## config.mk

```make
export PLATFORM = asap7
export DESIGN_NAME = ram_out_reader
export DESIGN_NICKNAME = d
export VERILOG_FILES = /design/src/rtl/ram_out_reader.sv
export SDC_FILE = /design/constraint.sdc
export NUM_CORES = 1
export LEC_CHECK = 0
export BUFFER_PORTS_ARGS = -buffer_cell BUFx2_ASAP7_75t_R
export CAP_MARGIN = 20
export CORE_MARGIN = 1.5
export CORE_UTILIZATION = 30
export CORNER = BC
export DETAILED_ROUTE_END_ITERATION = 12
export HOLD_SLACK_MARGIN = 6.0
export PLACE_DENSITY = 0.59
export SYNTH_ARGS = -nofsm -noshare
export SYNTH_HDL_FRONTEND = slang
export SYNTH_SLANG_ARGS = --single-unit
```

## constraint.sdc

```tcl
# times in ps, capacitances in fF
create_clock -name clk -period 545 [get_ports clk]
set_input_delay 109 -clock clk [delete_from_list [all_inputs] [get_ports clk]]
set_output_delay 109 -clock clk [all_outputs]
set_load 2 [all_outputs]
```

## src/rtl/ram_out_reader.sv

```systemverilog
// ram_out_reader: streams a finished output image from the output-pixel BRAM
// in raster order onto a valid/ready pixel stream.
// Ports:
//   clk, rst_n        - single clock, asynchronous active-low reset
//   start             - one-cycle pulse that begins a frame (ignored while busy)
//   busy, done        - frame in progress / one-cycle completion pulse
//   rd_addr, rd_data  - RAM read port (1-cycle registered read latency)
//   m_valid, m_ready  - downstream stream handshake
//   m_data, m_last    - pixel value and end-of-frame marker
module ram_out_reader #(
    parameter int unsigned W               = 64,
    parameter int unsigned H               = 64,
    parameter int unsigned TOTAL_PIXEL     = W * H,
    parameter int unsigned TOTAL_PIXEL_BIT = (W * H > 1) ? $clog2(W * H) : 1
) (
    input  logic                       clk,
    input  logic                       rst_n,
    input  logic                       start,
    output logic                       busy,
    output logic                       done,
    output logic [TOTAL_PIXEL_BIT-1:0] rd_addr,
    input  logic [7:0]                 rd_data,
    output logic                       m_valid,
    input  logic                       m_ready,
    output logic [7:0]                 m_data,
    output logic                       m_last
);

    // Counter one bit wider than the address so a power-of-two frame terminates.
    localparam int unsigned              CW        = TOTAL_PIXEL_BIT + 1;
    localparam logic [CW-1:0]            LAST_IDX  = CW'(TOTAL_PIXEL - 1);
    localparam logic [TOTAL_PIXEL_BIT-1:0] LAST_ADDR = TOTAL_PIXEL_BIT'(TOTAL_PIXEL - 1);

    typedef enum logic [1:0] {
        S_IDLE  = 2'd0,
        S_READ  = 2'd1,
        S_DRAIN = 2'd2
    } state_t;

    state_t                     r_state;
    state_t                     w_state_next;

    logic [TOTAL_PIXEL_BIT-1:0] r_rd_addr;
    logic [CW-1:0]              r_issued;
    logic                       r_inflight;
    logic                       r_inflight_last;
    logic                       r_busy;
    logic                       r_done;

    // Two-entry prefetch FIFO held as head/tail registers; head drives the stream.
    logic [1:0]                 r_count;
    logic                       r_m_valid;
    logic [7:0]                 r_head_data;
    logic                       r_head_last;
    logic [7:0]                 r_tail_data;
    logic                       r_tail_last;

    logic                       w_accept;
    logic                       w_issue;
    logic                       w_issue_last;
    logic                       w_pop;
    logic                       w_push;
    logic                       w_final_pop;
    logic [2:0]                 w_occ;
    logic [1:0]                 w_count_next;

    // State register
    always_ff @(posedge clk or negedge rst_n) begin
        if (!rst_n) begin
            r_state <= S_IDLE;
        end else begin
            r_state <= w_state_next;
        end
    end

    // Next-state and read-issue decisions
    always_comb begin
        w_state_next = r_state;
        w_accept     = 1'b0;
        w_issue      = 1'b0;
        w_issue_last = 1'b0;
        w_final_pop  = 1'b0;
        w_pop        = r_m_valid & m_ready;
        w_push       = r_inflight;
        // Slots already committed: stored entries plus the read still in the RAM pipe.
        w_occ        = {1'b0, r_count} + {2'b00, r_inflight};
        w_count_next = r_count + {1'b0, w_push} - {1'b0, w_pop};

        case (r_state)
            S_IDLE: begin
                // The done cycle still counts as busy, so a start there is dropped.
                if (start && !r_done) begin
                    w_accept     = 1'b1;
                    w_state_next = S_READ;
                end
            end
            S_READ: begin
                if (w_occ < (3'd2 + {2'b00, w_pop})) begin
                    w_issue = 1'b1;
                    if (r_issued == LAST_IDX) begin
                        w_issue_last = 1'b1;
                        w_state_next = S_DRAIN;
                    end
                end
            end
            S_DRAIN: begin
                if (w_pop && r_head_last) begin
                    w_final_pop  = 1'b1;
                    w_state_next = S_IDLE;
                end
            end
            default: begin
                w_state_next = S_IDLE;
            end
        endcase
    end

    // Address sequencing, in-flight tracking and frame status
    always_ff @(posedge clk or negedge rst_n) begin
        if (!rst_n) begin
            r_rd_addr       <= '0;
            r_issued        <= '0;
            r_inflight      <= 1'b0;
            r_inflight_last <= 1'b0;
            r_busy          <= 1'b0;
            r_done          <= 1'b0;
        end else begin
            if (w_accept) begin
                r_rd_addr <= '0;
                r_issued  <= '0;
            end else if (w_issue) begin
                r_issued <= r_issued + CW'(1);
                // Saturate so the address never wraps back into the frame.
                if (r_rd_addr != LAST_ADDR) begin
                    r_rd_addr <= r_rd_addr + TOTAL_PIXEL_BIT'(1);
                end
            end
            r_inflight      <= w_issue;
            r_inflight_last <= w_issue_last;
            r_done          <= w_final_pop;
            if (w_accept) begin
                r_busy <= 1'b1;
            end else if (r_done) begin
                r_busy <= 1'b0;
            end
        end
    end

    // Prefetch FIFO: head only changes on pop or when filling an empty FIFO
    always_ff @(posedge clk or negedge rst_n) begin
        if (!rst_n) begin
            r_count     <= 2'd0;
            r_m_valid   <= 1'b0;
            r_head_data <= 8'd0;
            r_head_last <= 1'b0;
            r_tail_data <= 8'd0;
            r_tail_last <= 1'b0;
        end else begin
            assert (!(w_push && !w_pop && (r_count == 2'd2)))
                else $error("ram_out_reader: push into full prefetch FIFO");
            r_count   <= w_count_next;
            r_m_valid <= (w_count_next != 2'd0);
            case (r_count)
                2'd0: begin
                    if (w_push) begin
                        r_head_data <= rd_data;
                        r_head_last <= r_inflight_last;
                    end
                end
                2'd1: begin
                    if (w_push && w_pop) begin
                        r_head_data <= rd_data;
                        r_head_last <= r_inflight_last;
                    end else if (w_push) begin
                        r_tail_data <= rd_data;
                        r_tail_last <= r_inflight_last;
                    end
                end
                default: begin
                    if (w_pop) begin
                        r_head_data <= r_tail_data;
                        r_head_last <= r_tail_last;
                        if (w_push) begin
                            r_tail_data <= rd_data;
                            r_tail_last <= r_inflight_last;
                        end
                    end
                end
            endcase
        end
    end

    assign busy    = r_busy;
    assign done    = r_done;
    assign rd_addr = r_rd_addr;
    assign m_valid = r_m_valid;
    assign m_data  = r_head_data;
    assign m_last  = r_head_last;

endmodule

```

==> results of run 1 <==
==> worst paths after layout <==
kind / from / to
min in group asynchronous: rst_n / m_data[6]
max in group asynchronous: rst_n / r_issued[2]
max reg2reg: r_count[1] / r_issued[0]
min reg2reg: m_data[0] / m_data[0]
min: m_data[0] / m_data[0]
max: r_count[1] / r_issued[0]
==> cells in the final DEF (no fill, tap or decap), drive strengths merged <==
master	n
TIEHI	52
AO31	1
INV	38
NAND2	23
BUF	42
AND4	5
AND3	8
OR3	9
AOI21	9
OAI21	14
AND2	10
AOI22	1
AO21	12
OR4	14
AO22	1
OR2	7
XOR2	1
OA31	1
AOI211	3
DFFASRHQN	52
OR5	2
OA211	19
XNOR2	5
NOR2	2
OA21	12
NOR3	4
==> stage by stage <==
step	util, %	power (uW)	cells	cell area, sq um
6_report	36.2	661	431	47.2
5_1_grt	36.2	688	431	47.2
4_1_cts	36.2	666	431	47.2
3_5_place_dp	35.4	574	423	46.2
3_3_place_gp	35.4	571	423	46.2
2_1_floorplan	-	537	316	42.2
==> cells by family (layout without fill, tap and decap cells) <==
logic type | after synthesis | in the layout
compound gates | 73 | 73
simple gates | 84 | 84
other cells | 1 | 52
buf+inv | 49 | 80
xor+xnor | 6 | 6
flops | 52 | 52
==> sequential cells by signal (all words and copies together) (netlist names) <==
| signal | flops |
|---|---|
| r_issued | 13 |
| rd_addr | 12 |
| m_data | 8 |
| r_tail_data | 8 |
| r_count | 2 |
| r_state | 2 |
| busy | 1 |
| done | 1 |
| m_last | 1 |
| m_valid | 1 |
| r_inflight | 1 |
| r_inflight_last | 1 |
| r_tail_last | 1 |
==> critical path: cells and delay by family, from the launching register on <==
family / cells / cell delay [ps]
AOI/OAI and AO/OA: 3 / 116
and+or+nand+nor: 1 / 14
buffers and inverters: 1 / 22
xor gates and xnor gates: 1 / 25
DFF: 1 / 104
==> cell type report <==
cell class                      instances  area share (%)
Timing Repair Buffer                   35            5.40
Tap cell                               84            5.19
Clock inverter                          1           0.216
Tie cell                               52            4.82
Multi-Input combinational cell        163            37.2
Clock buffer                            7            1.95
Inverter                               37            3.46
Sequential cell                        52            41.8
==> layer usage <==
layer  track usage (%)  vias to the layer above  part of all wire [%]
M6                   0                        0                     0
M1                   -                     1018                     -
M7                   0                        -                     0
M4                1.91                       28                   8.4
M3                8.21                      123                    49
M5                1.42                        0                   3.3
M2                9.60                     1535                    39
==> synth_stat cells, drive strengths merged <==
master	instances
OR4	14
OAI21	14
OA21	12
OA211	19
DFFASRHQN	52
AND3	8
NOR3	4
OR5	2
BUF	12
AOI211	3
AND2	10
AO21	12
TIEHI	1
OA31	1
AO22	1
NOR2	2
INV	37
NAND2	23
XOR2	1
XNOR2	5
AND4	5
AO31	1
OR3	9
AOI22	1
AOI21	9
OR2	7
==> where the power goes <==
part           internal (uW)  leakage [uW]  switching (uW)
registers                194       0.00586            62.4
logic                    151        0.0149             160
clock network           44.3      0.000843            48.8
total                    390        0.0216             271
==> results.txt, run 1 <==
* Leakage power: 0.0216 uW
- Along the worst hold path, the cell count comes to 1.
- Port Buf Inserts: 35
* Max-cap violation count: 0
- Worst max-slew margin expressed relative to the limit: around 44%
- Synth area leaders: DFFASRHQNx1, OA211x2, NAND2x1
- # nets final: 358
- Number of vias per cell: 6.27
* Post-Route WL: 722 um
- Detailed-routed wire length on M3: 351 um
- The detail route stage leaves a number of antenna-violating nets equal to 0.
* Combinational family with the most area after synthesis: compound AO/OA/AOI/OAI gates
- Starting density of the core: 30.6%
- At the placement stage, the worst setup path has a slack of 250 ps.
- Routed WL per cell: 1.68 um
- Setup repair after global routing left no endpoint under its margin.
- The number of hold violations in the final report is 0.
- Clk sink count: 52
- Type of the most critical hold path: flop to flop
- Die Y: 14.5 um
- The run finished with clean final reports.
- Worst-case setup margin in the final layout: 248 ps
- Mean Syn Cell Area: 0.151 sq um
- The multi-input combinational cells in the finished layout cover a total of 17.6 sq um.
- After synthesis, the netlist uses 34 different library cells.
- Synthesis produced a netlist whose cell count is between 200 and 300.
- The synthesized netlist devotes 0% of its cell area to adder and majority cells.
- IR analysis of the VDD net gives a maximum drop of 2390 uV.
- Number of design-rule violations left by the first detailed-router iteration: 97
- Fin crit period: ~300 ps
- Upper clock frequency limit: 3370 MHz
* Total global routing overflow: 0
* Number of design rule violations left after detail routing: 0
- Floorplan row count: 42
- 0 antenna diodes ended up in the layout.
* CTS tree: done
- Traced cell by cell, the critical path runs through OA21x2, AO31x2, OAI21x1, INVx1, XNOR2x2, AND2x2.
- The cell sitting at the root of the clock tree is a BUFx4.
* Power density over the cells: 14000 nW/um^2
- Die width: 14.5 um
* Wl on M2: 285 um
- After Yosys synthesis, and, or, nand and nor cells account for 20.4% of the synthesized area.
* Area of the die: between 200 and 250 sq um
- After clock tree synthesis, the flow added hold-fix buffers numbering 0.
- Post-Route Skew: 3.98 ps
- For this run, the number of Yosys warnings is 1.
- Proportion of layout cells with a drive suffix above 1: 31.4%
- For the pin with the worst max-slew slack, the measured transition is 179 ps.
- # resized after CTS: 0
* Clock slew at the register clock pins of the worst setup and hold paths: around 22 ps
- Number of buffers on the longest clock path: 2
- Compound-cell area share of the yosys netlist: 21.2%
* Startpoint type of the worst setup path: flop
* Final slew viol count: 0
- Number of synthesized register bits: 52
- Floorplan Core Area: between 100 and 150 sq um
* CP required: 578 ps
- Summing every instance area after synthesis gives 40.0 sq um.
* Final setup violation count: 0
- The H-tree was split into 2 levels.
* Setup TNS: 0 ps
* Post-CTS setup-driven buffer insertion count: 0
- DR vias: about 2700
- In this design, the stage delay of the slowest critical-path cell is between 100 and 150 ps.
- Vias in the first global route: 2502
- Global-route wire length before repair: 1190 um
- Routability-driven placement finished with a final weighted congestion of about 0.5.
* Number of clock buffers inserted by TritonCTS: 5
- Area overhead of the layout relative to synthesis: 18.1%
* Minimum setup slack among reg-to-reg paths: 248 ps
- Worst hold slack: between 30 and 40 ps
- Cell accounting for the most synthesized area: DFFASRHQNx1
* Start-to-end type of the worst setup path: flop to flop
- Share of the yosys chip area belonging to registers: about half
- Detailed routing placed a total of 61 um of wire on M4.
- HPWL Detailed: ~500 um
- Across every metal layer, demand over resource in global routing totals 4.31%.
- The slowest stage of the critical path belongs to the cell DFFASRHQNx1.
- STA classifies the critical path endpoint as a flop.
- Period utilization: 54.5%
* Length of the first detailed-routing pass in iterations: 3
- STA puts the critical path data arrival time at between 300 and 400 ps.
* Largest fanout of any net on the critical path: 25
* Insertion delay to the later sink of the worst-skew pair: 46 ps
- Fill count: 629
* Area share of the largest cell type after synthesis: 49.3%
* Number of cells traversed by the worst register-to-register path: 6
- After Yosys synthesis, XOR and XNOR cells account for 2.41% of the synthesized area.
* Maximum number of pins on one net before global-route repair: 53
* Boundary Pins: 36
- Sequential standard cell area: 19.7 sq um
No activity file was read; power rests on OpenSTA's default activity.
==> run 2: changes to the inputs <==
--- a/config.mk
+++ b/config.mk
@@ -12,7 +12,7 @@
 export CORNER = BC
 export DETAILED_ROUTE_END_ITERATION = 12
 export HOLD_SLACK_MARGIN = 6.0
-export PLACE_DENSITY = 0.59
+export PLACE_DENSITY = 0.6
 export SYNTH_ARGS = -nofsm -noshare
 export SYNTH_HDL_FRONTEND = slang
 export SYNTH_SLANG_ARGS = --single-unit
==> constraint.sdc (replaced) <==
# times in ps, capacitances in fF
create_clock -name clk -period 240 [get_ports clk]
set_input_delay 48 -clock clk [delete_from_list [all_inputs] [get_ports clk]]
set_output_delay 48 -clock clk [all_outputs]
set_load 2 [all_outputs]
==> run 2 against run 1 <==
Compared with the run above: register-to-register slack got worse by 220 ps; critical path type unchanged; clock skew fell by 0.080 ps; critical path depth fell by 1; clock power rose by 82%.
==> results.txt, run 2 (synthesized netlist as in run 1, its figures left out) <==
* Run status: completed
* Clock slew at the register clock pins of the worst setup and hold paths: 23 ps
* CP required: 275 ps
- Max-cap violation count: 0
- The number of antenna diodes in the final layout is 0.
- The most critical setup path has its startpoint at rd_addr[0].
- In the finished design, the share of the clock period the worst path needs comes to 88.4%.
* Die Y: about 15 um
- Global routing finished with a remaining overflow of 0.
- After layout, the minimum clock period comes to approximately 210 ps.
- Together, buffers and inverters on the worst path number 0.
- Maximum number of pins on one net before global-route repair: 53
- The floorplan step defined a die boundary enclosing 211 sq um.
- Leakage power: 0.0224 uW
- The floorplan step set the die width to 14.5 um.
* Startpoint of the lowest-slack hold path: rd_data[3]
- Last weighted congestion value of the routability-driven placer: 0.531
- Floorplan row count: between 40 and 50
* Final slew viol count: 0
* Standard cell with the maximum stage delay on the critical path: DFFASRHQNx1
- Hold timing on the final database bottoms out at a slack of between 15 and 20 ps.
- Largest register by flop count: r_issued
- DR vias: 2724
- Final setup violation count: 0
- Commonest cells after routing, fill and taps aside: DFFASRHQNx1, TIEHIx1, INVx1
- Static timing analysis puts the maximum clock frequency at 4710 MHz.
- Counting the buffers created by CTS gives 5.
* Number of hold violations in the final report: 0
- In the routed design, unresolved DRC markers number 0.
- Startpoint of the lowest-slack register-to-register path: rd_addr[0]
- By startpoint and endpoint, the worst setup path is classified as flop to flop.
- The number of setup buffers added after CTS is 0.
* Setup repair after global routing missed its margin: no
- Clock tree synthesis found a total of 52 sinks.
* HPWL Detailed: 538 um
* Post-route antenna net violation count: 0
- For the pin with the worst max-slew slack, the measured transition is 135 ps.
* Worst max-slew margin expressed relative to the limit: 57.9%
* Critical Path, Cell by Cell: OR4x2, OR3x1, OA211x2, NAND2x1, AND3x2
* Worst path arrival time: 248 ps
- Largest fanout of any net on the critical path: 12
- Proportion of layout cells with a drive suffix above 1: roughly 33%
- Fill count: 637
- Footprint of the multi-input gates: 17.6 sq um
- The first detailed-routing pass ran for 4 iterations.
- Vias in the first global route: 2461
* Sequential standard cell area: 19.7 sq um
- Global-route wire length before repair: between 1000 and 1500 um
- Maximum level of the CTS H-tree: 2
- # resized after CTS: 0
- In this run the worst hold path is classified as primary input to flop.
- After detailed routing, the total wire length is 749 um.
* Root Buffer: BUFx4
- IR analysis of the VDD net gives a maximum drop of 6410 uV.
* Routed WL per cell: about 1.7 um
- Max FFs per register: 13
* Insertion delay to the later sink of the worst-skew pair: 45 ps
* Startpoint type of the worst setup path: flop
- Power density over the cells: 31400 nW/um^2
- Number of vias per cell: around 6.2
* Crit-path leading delay family: simple AND/OR/NAND/NOR gates
* Starting density of the core: 30.6%
- Post-Route Skew: 3.90 ps
- Element type at the critical path end: flop
- In this run, the number of DRC markers left after iteration 0 of detailed routing was 76.
* CTS hold repair buffers: 0
- Setup TNS: 0 ps
- GRT Overall Usage: about 4.4%
* CTS tree: done
- Floorplan Core Area: around 130 sq um
* # nets final: 368
- Input and output buffers added on the ports amount to 35.
* Largest stage delay, worst path: 54 ps
- Compared with the post-synthesis result, the final layout area differs by 19.8%.
- No sink is reached through more buffers than the 2 on the longest clock path.
* Boundary Pins: 36
run 2: layout make-up:
cell class                      instances  share of cell area [%]
Timing Repair Buffer                   45                    7.40
Tie cell                               52                    4.75
Tap cell                               84                    5.12
Inverter                               37                    3.41
Multi-Input combinational cell        163                    36.7
Clock buffer                            5                    1.07
Sequential cell                        52                    41.2
Clock inverter                          2                   0.396
run 2: routing by layer:
layer / wire (um) / global-route usage (%) / part of all wire [%] / vias to the layer above
M7: 0 / 0 / 0 / -
M1: - / - / - / 1037
M4: 61 / 2.19 / 8.1 / 21
M6: 0 / 0 / 0 / 0
M5: 16 / 1.13 / 2.1 / 0
M2: 315 / 9.96 / 42 / 1564
M3: 355 / 8.17 / 47 / 102
run 2: final timing paths:
check                                  to  slack, ps  cells past startpoint
hold reg to reg                 m_data[0]         40                      1
max in group asynchronous       m_data[5]        180                      2
setup reg to reg               rd_addr[6]         28                      5
setup / recovery               rd_addr[6]         28                      5
min in group asynchronous            busy         31                      2
hold / removal             r_tail_data[3]         16                      2
run 2: stage by stage:
stage	power (uW)	cell area, sq um	worst slack, ps	utilization (%)	cells
after global placement	1340	47.2	31.4	36.2	433
final	1500	47.9	27.9	36.7	440
after CTS	1510	47.9	28.3	36.7	440
after detailed placement	1340	47.2	30.3	36.2	433
after global routing	1570	47.9	21.0	36.7	440
after floorplan	1220	42.2	36.7	-	316
run 2: where the power goes:
part / internal (uW) / switching, uW
clock: 56.8 / 112
combinational: 376 / 406
sequential: 441 / 111
total: 873 / 629
